### src/rtl/bus_initiator_6502.sv
// Command-FIFO-fed initiator for a 6502-style peripheral bus: writes issue back to back, reads are
// single-outstanding with data returned RD_LAT cycles after issue. Option macro: BUS_INITIATOR_IRQ_EN.
module bus_initiator_6502 #(
    parameter int unsigned FIFO_DEPTH = 4,
    parameter int unsigned RD_LAT     = 2
) (
    input  logic       phi2,
    input  logic       rst_n,
    input  logic       cmd_valid,
    output logic       cmd_ready,
    input  logic       cmd_we,
    input  logic       cmd_rs0,
    input  logic [9:0] cmd_addr,
    input  logic [7:0] cmd_wdata,
    output logic       rsp_valid,
    input  logic       rsp_ready,
    output logic [7:0] rsp_data,
    output logic [9:0] A,
    output logic       RS0,
    output logic       we_n,
    output logic       CS1,
    output logic [7:0] DO,
    output logic       OE,
    input  logic [7:0] DI,
`ifdef BUS_INITIATOR_IRQ_EN
    input  logic       irq_n,
    input  logic       irq_clr,
    output logic       irq_pending,
`endif
    output logic       busy
);

    localparam int unsigned PW = $clog2(FIFO_DEPTH);
    localparam logic [PW:0] PTR_ONE = (PW + 1)'(1);

    typedef struct packed {
        logic       we;
        logic       rs0;
        logic [9:0] addr;
        logic [7:0] wdata;
    } cmd_t;

    typedef enum logic [1:0] {StIdle, StIssue, StWait, StResp} state_t;

    state_t      state_q, state_d;
    cmd_t        mem_q [FIFO_DEPTH];
    cmd_t        cmd_in, head;
    logic [PW:0] wr_ptr_q, rd_ptr_q;
    logic        empty, full, push, pop, load, capture, clr_we;
    logic [1:0]  cnt_q, cnt_d;
    logic [9:0]  addr_q;
    logic        rs0_q, we_n_q;
    logic [7:0]  do_q, rsp_data_q;

    assign cmd_in = '{we: cmd_we, rs0: cmd_rs0, addr: cmd_addr, wdata: cmd_wdata};
    assign head   = mem_q[rd_ptr_q[PW-1:0]];
    assign empty  = (wr_ptr_q == rd_ptr_q);
    // Same slot index with differing wrap bits means the writer has lapped the reader.
    assign full   = (wr_ptr_q[PW] != rd_ptr_q[PW]) && (wr_ptr_q[PW-1:0] == rd_ptr_q[PW-1:0]);
    assign push   = cmd_valid && !full;

    always_ff @(posedge phi2) begin
        if (push) begin
            mem_q[wr_ptr_q[PW-1:0]] <= cmd_in;
        end
    end

    always_comb begin
        state_d = state_q;
        cnt_d   = cnt_q;
        pop     = 1'b0;
        load    = 1'b0;
        capture = 1'b0;
        clr_we  = 1'b0;
        unique case (state_q)
            StIdle: begin
                if (!empty) begin
                    pop     = 1'b1;
                    load    = 1'b1;
                    state_d = StIssue;
                end
            end
            StIssue: begin
                if (!we_n_q) begin
                    if (!empty) begin
                        pop  = 1'b1;
                        load = 1'b1;
                    end else begin
                        clr_we  = 1'b1;
                        state_d = StIdle;
                    end
                end else if (RD_LAT == 1) begin
                    capture = 1'b1;
                    state_d = StResp;
                end else begin
                    // WAIT lasts RD_LAT-1 cycles; the counter holds the remaining extra cycles.
                    cnt_d   = 2'(RD_LAT - 2);
                    state_d = StWait;
                end
            end
            StWait: begin
                if (cnt_q == 2'd0) begin
                    capture = 1'b1;
                    state_d = StResp;
                end else begin
                    cnt_d = cnt_q - 2'd1;
                end
            end
            StResp: begin
                if (rsp_ready) begin
                    state_d = StIdle;
                end
            end
            default: state_d = StIdle;
        endcase
    end

    always_ff @(posedge phi2 or negedge rst_n) begin
        if (!rst_n) begin
            state_q    <= StIdle;
            cnt_q      <= 2'd0;
            wr_ptr_q   <= '0;
            rd_ptr_q   <= '0;
            addr_q     <= 10'd0;
            rs0_q      <= 1'b0;
            we_n_q     <= 1'b1;
            do_q       <= 8'd0;
            rsp_data_q <= 8'd0;
        end else begin
            state_q <= state_d;
            cnt_q   <= cnt_d;
            if (push) begin
                wr_ptr_q <= wr_ptr_q + PTR_ONE;
            end
            if (pop) begin
                rd_ptr_q <= rd_ptr_q + PTR_ONE;
            end
            if (load) begin
                addr_q <= head.addr;
                rs0_q  <= head.rs0;
                we_n_q <= !head.we;
                do_q   <= head.wdata;
            end else if (clr_we) begin
                we_n_q <= 1'b1;
            end
            if (capture) begin
                rsp_data_q <= DI;
            end
        end
    end

    assign cmd_ready = !full;
    assign A         = addr_q;
    assign RS0       = rs0_q;
    assign we_n      = we_n_q;
    assign DO        = do_q;
    assign CS1       = (state_q == StIssue);
    assign OE        = (state_q == StIssue) && !we_n_q;
    assign rsp_valid = (state_q == StResp);
    assign rsp_data  = rsp_data_q;
    assign busy      = (state_q != StIdle) || !empty;

`ifdef BUS_INITIATOR_IRQ_EN
    logic irq_s1_q, irq_s2_q, irq_prev_q, irq_pend_q;

    // Synchronizer flops reset high so release of reset never looks like a falling edge.
    always_ff @(posedge phi2 or negedge rst_n) begin
        if (!rst_n) begin
            irq_s1_q   <= 1'b1;
            irq_s2_q   <= 1'b1;
            irq_prev_q <= 1'b1;
            irq_pend_q <= 1'b0;
        end else begin
            irq_s1_q   <= irq_n;
            irq_s2_q   <= irq_s1_q;
            irq_prev_q <= irq_s2_q;
            if (irq_prev_q && !irq_s2_q) begin
                irq_pend_q <= 1'b1;
            end else if (irq_clr) begin
                irq_pend_q <= 1'b0;
            end
        end
    end

    assign irq_pending = irq_pend_q;
`endif

endmodule

### config.mk
export PLATFORM = ihp-sg13g2
export DESIGN_NAME = bus_initiator_6502
export DESIGN_NICKNAME = d
export VERILOG_FILES = /design/src/rtl/bus_initiator_6502.sv
export SDC_FILE = /design/constraint.sdc
export NUM_CORES = 1
export LEC_CHECK = 0
export ABC_CLOCK_PERIOD_IN_PS = 3400
export BUFFER_PORTS_ARGS = -buffer_cell sg13g2_buf_4
export CELL_PAD_IN_SITES_DETAIL_PLACEMENT = 0
export CELL_PAD_IN_SITES_GLOBAL_PLACEMENT = 1
export CORE_MARGIN = 18
export CORE_UTILIZATION = 53
export DETAILED_ROUTE_END_ITERATION = 6
export MAX_ROUTING_LAYER = Metal4
export PLACE_DENSITY = 0.9
export SLEW_MARGIN = 0
export SYNTH_ARGS = -nofsm -noshare
export SYNTH_HDL_FRONTEND = slang
export SYNTH_SLANG_ARGS = --single-unit
### constraint.sdc
create_clock -name phi2 -period 3.4 [get_ports phi2]
set_input_delay 0.68 -clock phi2 [delete_from_list [all_inputs] [get_ports phi2]]
set_output_delay 0.68 -clock phi2 [all_outputs]
set_load 0.005 [all_outputs]
* Word level (Yosys, flattened, before mapping)
Memories as Yosys holds them, arrays and structs flattened. Cells that the tools add are included.
Storage, ports and cells: register bits after elaboration 38, memories 1, output and inout bits 33, word-level logic and storage cells 61, memory bits (writable) 80
Operators by class: muxes and demuxes 21, reductions and logical operators 15, equal/unequal tests 12, $add $sub $neg 3
Memories:
- mem_q | depth 4, bits a word 20, rd ports 1, clocked after Yosys merged registers in 0, wr ports 1, RTL line 46 | cmd_t mem_q [FIFO_DEPTH];
Operators by type and width (count):
- 2-to-1 mux 2 bit | 7
- 2-to-1 mux 1 bit | 11
- one-hot mux 2 bit (4 select lines) | 1
- adder 3 x 1 -> 3 bit, second input constant | 2
- inequality test 2 bit, second input constant | 3
- nonzero test 2 bit | 3
- == test 2 bit, second input constant | 2
- zero test 1 bit | 4
- zero test 2 bit | 2
- inequality test 2 x 1 -> 1 bit, second input constant | 2
- one-hot mux 2 bit (2 select lines) | 1
- AND reduction 4 bit | 1
- == test 3 bit | 1
- logical AND 1 bit | 3
- inequality test 3 x 1 -> 1 bit, second input constant | 1
- AND reduction 3 bit | 1
- == test 2 x 1 -> 1 bit, second input constant | 1
- == test 2 bit | 1
- one-hot mux 1 bit (2 select lines) | 1
- subtractor 2 x 1 -> 2 bit, second input constant | 1
- logical OR 1 bit | 1
- inequality test 1 bit | 1

* Logic depth before layout (Yosys ltp)
Gate-level depths: netlist (run 1).
depth in word-level cells 6, mapped depth 8, mapped depth without buffers 4

* Worst setup path after synthesis (run 1)
OpenSTA, ideal clock, no wires.
path kind register to output, from register rd_ptr_q[0], to output port busy, arrival 0.639 ns, cell stages (with the launch flop) 6, data required time 2.720 ns, slack 2.081 ns, cell sequence dfrbpq_1 > buf_8 > xnor2_1 > nand3_1 > buf_2 > nand2b_1
Between the ends: cells in the longest elaborated chain, start to end 3
Ends and longest elaborated chain:
- from (decl) | RTL line 48 | logic [PW:0] wr_ptr_q, rd_ptr_q;
- from (signal assigned) | RTL line 136 | rd_ptr_q <= rd_ptr_q + PTR_ONE;
- == test 3 bit | RTL line 57 | assign empty = (wr_ptr_q == rd_ptr_q);
- zero test 1 bit | RTL line 161 | assign busy = (state_q != StIdle) || !empty;
- logical OR 1 bit | RTL line 161
- to (decl) | RTL line 30 | output logic busy
No other way between the ends.

* Final worst setup path (run 1)
from register wr_ptr_q[0], to output port busy
Between the ends: cells in the longest elaborated chain, start to end 3
Ends and longest elaborated chain:
- from (decl) | RTL line 48
- from (signal assigned) | RTL line 133 | wr_ptr_q <= wr_ptr_q + PTR_ONE;
- == test 3 bit | RTL line 57
- zero test 1 bit | RTL line 161
- logical OR 1 bit | RTL line 161
No other way between the ends.

==> summary.txt, run 1 <==
Power
  • Total Power: 5840 uW
  • Sw Share: 20.9%
  • Int Power: 4620 uW
  • Static leakage: 0.430 uW
  • Pwr Density: 503 nW/um2
  • Part of the power in combinational logic: 27.7%
  • Seq pwr share: 53.2%
  • Clk pwr share: 19.1%
  • VDD IR max: 3.19 mV
  • NetSw: 1220 uW

Timing
  • Setup TNS: 0 ns
  • Final Skew: 0.0115 ns
  • RSZ-0062 raised after global routing: false
  • Final setup viols: 0
  • Max-fanout violation count: 1
  • Slew headroom: 80.8%
  • Max Fclk: 0.495 GHz
  • Worst slew pin tran: 0.482 ns
  • Min Tclk post-route: 2.02 ns
  • Final Hold Viols: 0
  • Slew Viols, Final: 0
  • Period utilisation layout: 59.5%

Clock tree
  • CTS H-tree depth: 5
  • CTS sink cnt: 118
  • Clk buf depth: 3
  • CTS tree: built
  • Post-CTS setup buffers: 0
  • Worst skew pair latency: 0.43 ns
  • Clock buffer count from CTS: 49
  • CTS Hold Bufs: 0
  • Worst-path clk slew: 0.04 ns
  • Cts repair resizes: 0
  • Root buf cell: buf_4

Place
  • Routability cong.: 0.580
  • I/O Buffers: 64
  • Post-DP HPWL: 11000 um
  • Placed cell areas: 10700 um2

Layout
  • N_diodes: 0
  • Most frequent cells in the layout: dfrbpq_1, mux2_1, buf_4, tiehi, buf_1
  • Area Overhead vs Synth: 25.0%
  • Layout Utilization: 68.4%
  • Layout cell share with drive strength beyond 1: 22.1%
  • Fin area: 11600 um2
  • Fill count: 718
  • Final #Nets: 549
  • Commonest non-fill, non-tap cell in the layout: dfrbpq_1

Route
  • Drt wl/cell: 28.1 um
  • DRC: 0
  • Via Count: 2955
  • DRT Pass-1 Iters: 4
  • DRT antenna net count: 0
  • DR iter-0 viols: 121
  • DRT Wirelength: 14800 um
  • Average vias per placed instance: 5.63

Setup path
  • CP startpoint kind: flip-flop
  • CP peak stage delay: 0.29 ns
  • Cell at the slowest stage of the critical path: nand3_1
  • Worst setup path class: reg2out
  • CP endpoint kind: output port
  • CP max FO: 8
  • Crit path DAT: 1.34 ns
  • CP Cell Sequence: xnor2_1 -> nand3_1 -> nand2b_1 -> buf_4
  • Critical Path RT: 2.72 ns

Synth
  • Register area share after synthesis: 62.3%
  • Syn Area/Cell: 28.8 um2
  • Cell area after synthesis: 9290 um2
  • Post-synthesis cell type count: 22
  • Mapped Cells: 322
  • Post-synthesis register bit count: 118
  • Yosys warnings: 1

Global route
  • First-pass GRT wire length: 23700 um
  • Initial antenna violation count: 0
  • Gr ovfl total: 0
  • GRT Total Usage: 10.3%
  • Vias in the first global route: 3429
  • Largest net degree at the start of global routing: 17

Floorplanning
  • Ports: 65
  • Core Area: 17000 um2
  • Starting Density: 54.7%
  • Die extent in y: 168 um
  • Site row count: 34
  • N_taps: 0
  • Die area: 28300 um2
  • Die Span X: 168 um

Min path
  • Min-delay worst type: reg2reg

Status
  • Failing checks: fanout limit
  • Status: finished, violations left

Flow run
  • Maxcap violations: 0
-- critical path, delay by kind of cell, from the launching register on --
| kind | cells | cell delay [ns] |
|---|---|---|
| simple gates | 2 | 0.44 |
| xor+xnor | 1 | 0.15 |
| flops | 1 | 0.25 |
| buf+inv | 1 | 0.08 |
-- routing by layer --
layer / part of all wire [%] / routed length [um] / vias up / GRT usage (%)
Metal4: 1.1 / 165 / 0 / 0
Metal3: 42 / 6270 / 26 / 11.3
Metal1: - / - / 1600 / -
Metal2: 56 / 8320 / 1329 / 19.2
Metal5: 0 / 0 / - / -
-- sequential cells by signal, indices dropped and copies added, names as in the netlist --
| signal | flops |
|---|---|
| A | 10 |
| DO | 8 |
| RS0 | 1 |
| cnt_q | 2 |
| mem_q | 80 |
| rd_ptr_q | 3 |
| rsp_data | 8 |
| state_q | 2 |
| we_n | 1 |
| wr_ptr_q | 3 |
-- through the flow --
step	hold slack, ns	std cells	setup WS [ns]
floorplan	0.268	401	2.08
global placement	0.281	466	1.49
detailed placement	0.288	466	1.45
CTS	0.305	525	1.36
global route	0.319	525	1.23
finish	0.302	525	1.38
-- power groups by stage --
stage	sequential, uW	combinational [uW]	clock [uW]
floorplan	3020	1240	0
global placement	3110	1590	0
detailed placement	3130	1630	0
CTS	3110	1640	1130
global route	3170	1750	1210
finish	3110	1620	1120
-- area by class of cell --
cell class	instances	area, um2	area share (%)
clock inverter	10	54.4	0.469
sequential	118	5780	49.8
clock buffer	49	856	7.38
multi-input combinational	175	3200	27.5
inverter	4	21.8	0.188
timing repair buffer	89	1120	9.62
tie	80	581	5.00
-- logic make-up (layout without fill, tap and decap cells) --
family | count (synthesis) | after routing | synth area share [%]
buf+inv | 28 | 152 | 3.26
flops | 118 | 118 | 62.3
compound gates | 7 | 7 | 0.742
mux | 127 | 127 | 29.1
xor+xnor | 9 | 9 | 1.41
simple gates | 32 | 32 | 3.15
other cells | 1 | 80 | 0.0782
-- synthesized netlist by cell type, drive strengths merged --
| library cell | instances | area (um2) |
|---|---|---|
| a21oi | 2 | 18.1 |
| a221oi | 1 | 14.5 |
| and2 | 3 | 27.2 |
| buf | 24 | 281 |
| dfrbpq | 118 | 5780 |
| inv | 4 | 21.8 |
| mux2 | 107 | 1940 |
| mux4 | 20 | 762 |
| nand2 | 5 | 36.3 |
| nand2b | 4 | 36.3 |
| nand3 | 6 | 54.4 |
| nand3b | 2 | 25.4 |
| nand4 | 5 | 54.4 |
| nor2 | 3 | 21.8 |
| nor2b | 3 | 27.2 |
| o21ai | 4 | 36.3 |
| or2 | 1 | 9.07 |
| tiehi | 1 | 7.26 |
| xnor2 | 9 | 131 |
-- final timing paths --
path | start | slack, ns | cells past startpoint | end
max | wr_ptr_q[0]$_DFFE_PN0P_ | 1.38 | 4 | busy
min | wr_ptr_q[2]$_DFFE_PN0P_ | 0.30 | 1 | wr_ptr_q[2]$_DFFE_PN0P_
max reg2reg | wr_ptr_q[0]$_DFFE_PN0P_ | 1.60 | 6 | mem_q[2][0]$_DFFE_PP_
min reg2reg | wr_ptr_q[2]$_DFFE_PN0P_ | 0.30 | 1 | wr_ptr_q[2]$_DFFE_PN0P_
max in group asynchronous | rst_n | 2.23 | 4 | A[2]$_DFFE_PN0P_
min in group asynchronous | rst_n | 0.45 | 1 | cnt_q[1]$_DFFE_PN0P_
No activity file was read; power rests on OpenSTA's default activity.
==> run 2: changes to the inputs <==
--- a/config.mk
+++ b/config.mk
@@ -5,15 +5,15 @@
 export SDC_FILE = /design/constraint.sdc
 export NUM_CORES = 1
 export LEC_CHECK = 0
-export ABC_CLOCK_PERIOD_IN_PS = 3400
+export ABC_CLOCK_PERIOD_IN_PS = 1600
 export BUFFER_PORTS_ARGS = -buffer_cell sg13g2_buf_4
 export CELL_PAD_IN_SITES_DETAIL_PLACEMENT = 0
 export CELL_PAD_IN_SITES_GLOBAL_PLACEMENT = 1
 export CORE_MARGIN = 18
-export CORE_UTILIZATION = 53
+export CORE_UTILIZATION = 45
 export DETAILED_ROUTE_END_ITERATION = 6
 export MAX_ROUTING_LAYER = Metal4
-export PLACE_DENSITY = 0.9
+export PLACE_DENSITY = 0.82
 export SLEW_MARGIN = 0
 export SYNTH_ARGS = -nofsm -noshare
 export SYNTH_HDL_FRONTEND = slang
==> constraint.sdc (replaced) <==
create_clock -name phi2 -period 1.6 [get_ports phi2]
set_input_delay 0.32 -clock phi2 [delete_from_list [all_inputs] [get_ports phi2]]
set_output_delay 0.32 -clock phi2 [all_outputs]
set_load 0.005 [all_outputs]
==> summary.txt, run 2 (synthesis gave the netlist of run 1 again) <==
Status
  • Status: finished, violations left
  • Failing checks: fanout limit

Route
  • DRT Pass-1 Iters: 4 (unchanged)
  • Average vias per placed instance: 5.52 (-2.0%)
  • Drt wl/cell: 28.3 um (+0.81%)
  • Via Count: 3012 (+1.9%)
  • DRC: 0 (unchanged)
  • DRT Wirelength: 15500 um (+4.8%)
  • DR iter-0 viols: 93 (-23%)
  • DRT antenna net count: 0 (unchanged)

Floorplanning
  • Core Area: 20000 um2 (+18%)
  • Starting Density: 46.4% (-8.3 points)
  • Ports: 65 (unchanged)
  • N_taps: 0 (unchanged)
  • Die area: 32300 um2 (+14%)
  • Die Span X: 180 um (+6.7%)
  • Die extent in y: 180 um (+6.7%)
  • Site row count: 37 (+8.8%)

Setup path
  • Setup crit start: rd_ptr_q[0]$_DFFE_PN0P_
  • CP Cell Sequence: xnor2_1 -> buf_1 -> nand3_1 -> buf_2 -> nand2b_1 -> buf_4
  • Worst Reg-to-Reg Cells: 7 (+1)
  • CP peak stage delay: 0.19 ns (-0.10 ns)
  • Crit path DAT: 1.15 ns (-0.19 ns)
  • Setup crit end: busy
  • Origin of the critical flop-to-flop path: rd_ptr_q[0]$_DFFE_PN0P_
  • Worst setup path class: reg2out
  • CP endpoint kind: output port
  • R2R Setup Slk: 0.20 ns (-1.40 ns)
  • R2r endpoint: mem_q[2][10]$_DFFE_PP_
  • CP max FO: 5 (-3)
  • Cell at the slowest stage of the critical path: dfrbpq_1
  • CP startpoint kind: flip-flop
  • Critical Path RT: 1.28 ns (-1.44 ns)

Global route
  • Vias in the first global route: 3457 (+0.82%)
  • GRT Total Usage: 9.49% (-0.78 points)
  • Gr ovfl total: 0 (unchanged)
  • Initial antenna violation count: 0 (unchanged)
  • First-pass GRT wire length: 24400 um (+2.9%)
  • Largest net degree at the start of global routing: 17 (unchanged)

Power
  • Pwr Density: 1150 nW/um2 (+130%)
  • Static leakage: 0.587 uW (+36%)
  • VDD IR max: 15.7 mV (+390%)
  • Total Power: 14300 uW (+150%)

Timing
  • Setup TNS: 0 ns (unchanged)
  • Max Fclk: 0.681 GHz
  • Final setup viols: 0 (unchanged)
  • Final Hold Viols: 0 (unchanged)
  • Final Skew: 0.0167 ns (+0.00522 ns)
  • Max-fanout violation count: 1 (unchanged)
  • Slew Viols, Final: 0 (unchanged)
  • Worst slew pin tran: 0.436 ns (-0.0458 ns)
  • Slew headroom: 82.6% (+1.8 points)
  • Min Tclk post-route: 1.47 ns
  • Period utilisation layout: 91.7%
  • RSZ-0062 raised after global routing: false

Place
  • Post-DP HPWL: 10900 um (-0.19%)
  • Routability cong.: 0.586 (+1.1%)
  • I/O Buffers: 64 (unchanged)

Min path
  • Min-delay worst type: in2reg
  • Hold depth: 2 (+1)

Clock tree
  • Clock buffer count from CTS: 49 (unchanged)
  • CTS H-tree depth: 5 (unchanged)
  • Worst-path clk slew: 0.02 ns (-0.02 ns)
  • Root buf cell: buf_8
  • Worst skew pair latency: 0.37 ns (-0.06 ns)
  • Clk buf depth: 3 (unchanged)
  • CTS tree: built
  • CTS sink cnt: 118 (unchanged)
  • CTS Hold Bufs: 0 (unchanged)

Layout
  • Most frequent cells in the layout: dfrbpq_1, mux2_1, tiehi, buf_4, buf_8
  • Layout Utilization: 62.3% (-6.1 points)
  • Area Overhead vs Synth: 34.2%
  • Fill count: 908 (+26%)
  • N_diodes: 0 (unchanged)
  • Final #Nets: 570 (+3.8%)
  • Commonest non-fill, non-tap cell in the layout: dfrbpq_1
  • Max reg flops: 80 (unchanged)
  • Layout cell share with drive strength beyond 1: 22.9% (+0.80 points)

Flow run
  • Maxcap violations: 0 (unchanged)
run 2: worst min path at each step:
stage | start | endpoint
floorplan | rd_ptr_q[2]$_DFFE_PN0P_ | rd_ptr_q[2]$_DFFE_PN0P_
global placement | cnt_q[0]$_DFFE_PN0P_ | cnt_q[0]$_DFFE_PN0P_
detailed placement | cnt_q[0]$_DFFE_PN0P_ | cnt_q[0]$_DFFE_PN0P_
CTS | DI[2] | rsp_data[2]$_DFFE_PN0P_
global route | DI[5] | rsp_data[5]$_DFFE_PN0P_
finish | DI[2] | rsp_data[2]$_DFFE_PN0P_
run 2: what timing repair did:
item,in CTS,in global routing
hold endpoints to repair,0,0
setup endpoints to repair,18,4
setup buffers,7,3
gates resized for setup,0,2
cloned,0,0
pin swaps,2,1
run 2: cell type report:
class	count	area (um2)	area share, %
inverters	4	21.8	0.175
tie cells	80	581	4.66
clock inverters	10	54.4	0.437
multi-input cells	175	3200	25.6
clock buffers	49	1500	12.1
flip-flops and latches	118	5780	46.4
repair buffers	110	1320	10.6
run 2: metrics by stage:
stage	setup WS (ns)	cell area (um2)	std cells	hold slack, ns
final	0.133	12500	546	0.147
after global routing	0.00144	12500	546	0.104
after CTS	0.0315	12400	543	0.137
after detailed placement	0.0129	10800	477	0.303
after global placement	0.0507	10800	477	0.283
after floorplan	0.466	9860	401	0.268
run 2: layer usage:
metal	track usage (%)	vias up	wire length [um]
Metal5	-	-	0
Metal4	0	0	160
Metal3	10.6	25	6730
Metal2	17.5	1338	8580
Metal1	-	1649	-
run 2: worst max-delay path: cells and delay by family, from the launching register on:
| kind | cells | cell delay [ns] |
|---|---|---|
| buf+inv | 3 | 0.30 |
| xor+xnor | 1 | 0.10 |
| flops | 1 | 0.19 |
| simple gates | 2 | 0.20 |
run 2: report_power, final:
part | internal (uW) | switching (uW)
sequential | 6060 | 522
clock | 2970 | 1130
combinational | 2380 | 1240
==> run 3: changes to the inputs <==
--- a/config.mk
+++ b/config.mk
@@ -6,12 +6,12 @@
 export NUM_CORES = 1
 export LEC_CHECK = 0
 export ABC_CLOCK_PERIOD_IN_PS = 1600
-export BUFFER_PORTS_ARGS = -buffer_cell sg13g2_buf_4
 export CELL_PAD_IN_SITES_DETAIL_PLACEMENT = 0
 export CELL_PAD_IN_SITES_GLOBAL_PLACEMENT = 1
 export CORE_MARGIN = 18
-export CORE_UTILIZATION = 45
+export CORE_UTILIZATION = 48
 export DETAILED_ROUTE_END_ITERATION = 6
+export DONT_BUFFER_PORTS = 1
 export MAX_ROUTING_LAYER = Metal4
 export PLACE_DENSITY = 0.82
 export SLEW_MARGIN = 0
==> summary.txt, run 3 (synthesis gave the netlist of run 1 again) <==
Route
  • DR WL Metal3: 6750 um (+0.42%)
  • DR iter-0 viols: 63 (-32%)
  • DRT Pass-1 Iters: 4 (unchanged)
  • DRT Wirelength: 15100 um (-2.6%)
  • Drt wl/cell: 32.1 um (+13%)
  • Average vias per placed instance: 6.11 (+11%)
  • DRC: 0 (unchanged)
  • DRT antenna net count: 0 (unchanged)
  • WL Metal2: 8120 um (-5.3%)
  • WL Metal4: 186 um (+16%)
  • Via Count: 2872 (-4.6%)

Layout
  • Most frequent cells in the layout: dfrbpq_1, mux2_1, tiehi, buf_8, buf_1
  • Final #Nets: 494 (-13%)
  • Max reg flops: 80 (unchanged)
  • N_diodes: 0 (unchanged)
  • Area Overhead vs Synth: 22.9%
  • Commonest non-fill, non-tap cell in the layout: dfrbpq_1
  • Layout Utilization: 60.5% (-1.8 points)
  • Layout cell share with drive strength beyond 1: 12.1% (-11 points)

Setup path
  • CP startpoint kind: flip-flop
  • Cell at the slowest stage of the critical path: nand4_1
  • CP endpoint kind: flip-flop
  • Worst setup path class: reg2reg
  • CP Cell Sequence: xnor2_1 -> nand3b_1 -> nand4_1 -> buf_2 -> mux2_1
  • Critical Path RT: 1.84 ns (+0.56 ns)
  • CP peak stage delay: 0.44 ns (+0.25 ns)
  • CP max FO: 8 (+3)
  • Crit path DAT: 1.72 ns (+0.57 ns)
  • Buf/Inv on CP: 1 (-2)
  • Worst path top cell family by delay: simple AND/OR/NAND/NOR gates

Global route
  • Largest net degree at the start of global routing: 39 (+22)
  • GRT Total Usage: 9.53% (+0.037 points)
  • Gr ovfl total: 0 (unchanged)
  • First-pass GRT wire length: 23500 um (-3.8%)
  • Initial antenna violation count: 0 (unchanged)
  • Vias in the first global route: 3202 (-7.4%)

Timing
  • RSZ-0062 raised after global routing: false
  • Final setup viols: 0 (unchanged)
  • Min Tclk post-route: 1.48 ns (+0.0168 ns)
  • Max-fanout violation count: 1 (unchanged)
  • Final Hold Viols: 0 (unchanged)
  • Max Fclk: 0.674 GHz (-1.1%)
  • Setup TNS: 0 ns (unchanged)
  • Final Skew: 0.00670 ns (-0.0100 ns)
  • Slew Viols, Final: 0 (unchanged)
  • Worst slew pin tran: 0.477 ns (+0.0406 ns)
  • Final worst setup slack: 0.116 ns (-0.0168 ns)
  • Period utilisation layout: 92.8% (+1.1 points)
  • Slew headroom: 81.0% (-1.6 points)

Power
  • Static leakage: 0.569 uW (-3.0%)
  • VDD IR max: 13.4 mV (-15%)
  • Pwr Density: 1210 nW/um2 (+5.0%)
  • Total Power: 13800 uW (-3.8%)

Floorplanning
  • Starting Density: 49.2% (+2.8 points)
  • Ports: 65 (unchanged)
  • Site row count: 36 (-2.7%)
  • N_taps: 0 (unchanged)
  • Die Span X: 175 um (-2.5%)
  • Core Area: 18900 um2 (-5.6%)
  • Die extent in y: 175 um (-2.5%)
  • Die area: 30700 um2 (-5.0%)

Clock tree
  • CTS tree: built
  • Worst-path clk slew: 0.02 ns (about the same)
  • Cts repair resizes: 0 (unchanged)
  • CTS sink cnt: 118 (unchanged)
  • Clk buf depth: 3 (unchanged)
  • Root buf cell: buf_8
  • CTS Hold Bufs: 0 (unchanged)
  • Clock buffer count from CTS: 49 (unchanged)
  • CTS H-tree depth: 5 (unchanged)
  • Worst skew pair latency: 0.36 ns (about the same)

Place
  • Dpl ws: -0.0248 ns (-0.0377 ns)
  • Routability cong.: 0.599 (+2.1%)
  • I/O Buffers: 0 (-100%)
  • Post-DP HPWL: 10600 um (-2.9%)

Status
  • Failing checks: fanout limit
  • Status: finished, violations left

Min path
  • Min-delay worst type: in2async

Flow run
  • Maxcap violations: 0 (unchanged)
==> run 3: cell count changes in the layout (fill, tap and decap cells not counted), sizes merged <==
cell | before | now
buf | 159 | 83
==> run 3: worst reg2reg max path, stage by stage, from the launching register on <==
cell and delay, ns:
dfrbpq_1 0.22, xnor2_1 0.14, nand3b_1 0.13, nand4_1 0.44, buf_2 0.26, mux2_1 0.16
==> run 3: metrics by stage <==
step	hold WS (ns)	std cells	instance area [um2]
finish	0.0605	470	11400
global route	0.0502	470	11400
CTS	0.0689	468	11400
detailed placement	0.287	407	9810
global placement	0.283	407	9810
floorplan	0.268	401	9860
==> run 3: layout make-up <==
class,instances,area (um2)
inverters,4,21.8
multi-input cells,175,3200
tie cells,80,581
clock inverters,10,54.4
flip-flops and latches,118,5780
clock buffers,49,1500
fillers,854,7460
repair buffers,34,278
==> run 3: worst paths after layout <==
kind	start	endpoint	slack [ns]	depth (start not counted)
worst max-delay path	wr_ptr_q[0]$_DFFE_PN0P_	mem_q[0][4]$_DFFE_PP_	0.12	5
worst min-delay path	rst_n	DO[3]$_DFFE_PN0P_	0.06	0
worst max register to register	wr_ptr_q[0]$_DFFE_PN0P_	mem_q[0][4]$_DFFE_PP_	0.12	5
worst min register to register	rd_ptr_q[2]$_DFFE_PN0P_	rd_ptr_q[2]$_DFFE_PN0P_	0.29	1
max in group asynchronous	rst_n	wr_ptr_q[1]$_DFFE_PN0P_	1.51	0
min in group phi2	cmd_addr[6]	mem_q[2][14]$_DFFE_PP_	0.09	1
==> run 3: per-layer routing <==
layer,track usage (%),up-vias,part of all wire [%]
Metal4,0,0,1.2
Metal5,-,-,0
Metal1,-,1494,-
Metal2,16.9,1351,54
Metal3,11.1,27,45
==> run 3: what timing repair did <==
| item | in CTS | in global routing |
|---|---|---|
| setup buffers | 2 | 2 |
| endpoints found under the setup margin | 14 | 17 |
| pin swaps | 1 | 1 |
==> run 3: report_power, final <==
part	internal, uW	switching (uW)	total [uW]
clock	2970	1150	4120
combinational	1930	1070	2990
sequential	6070	581	6650
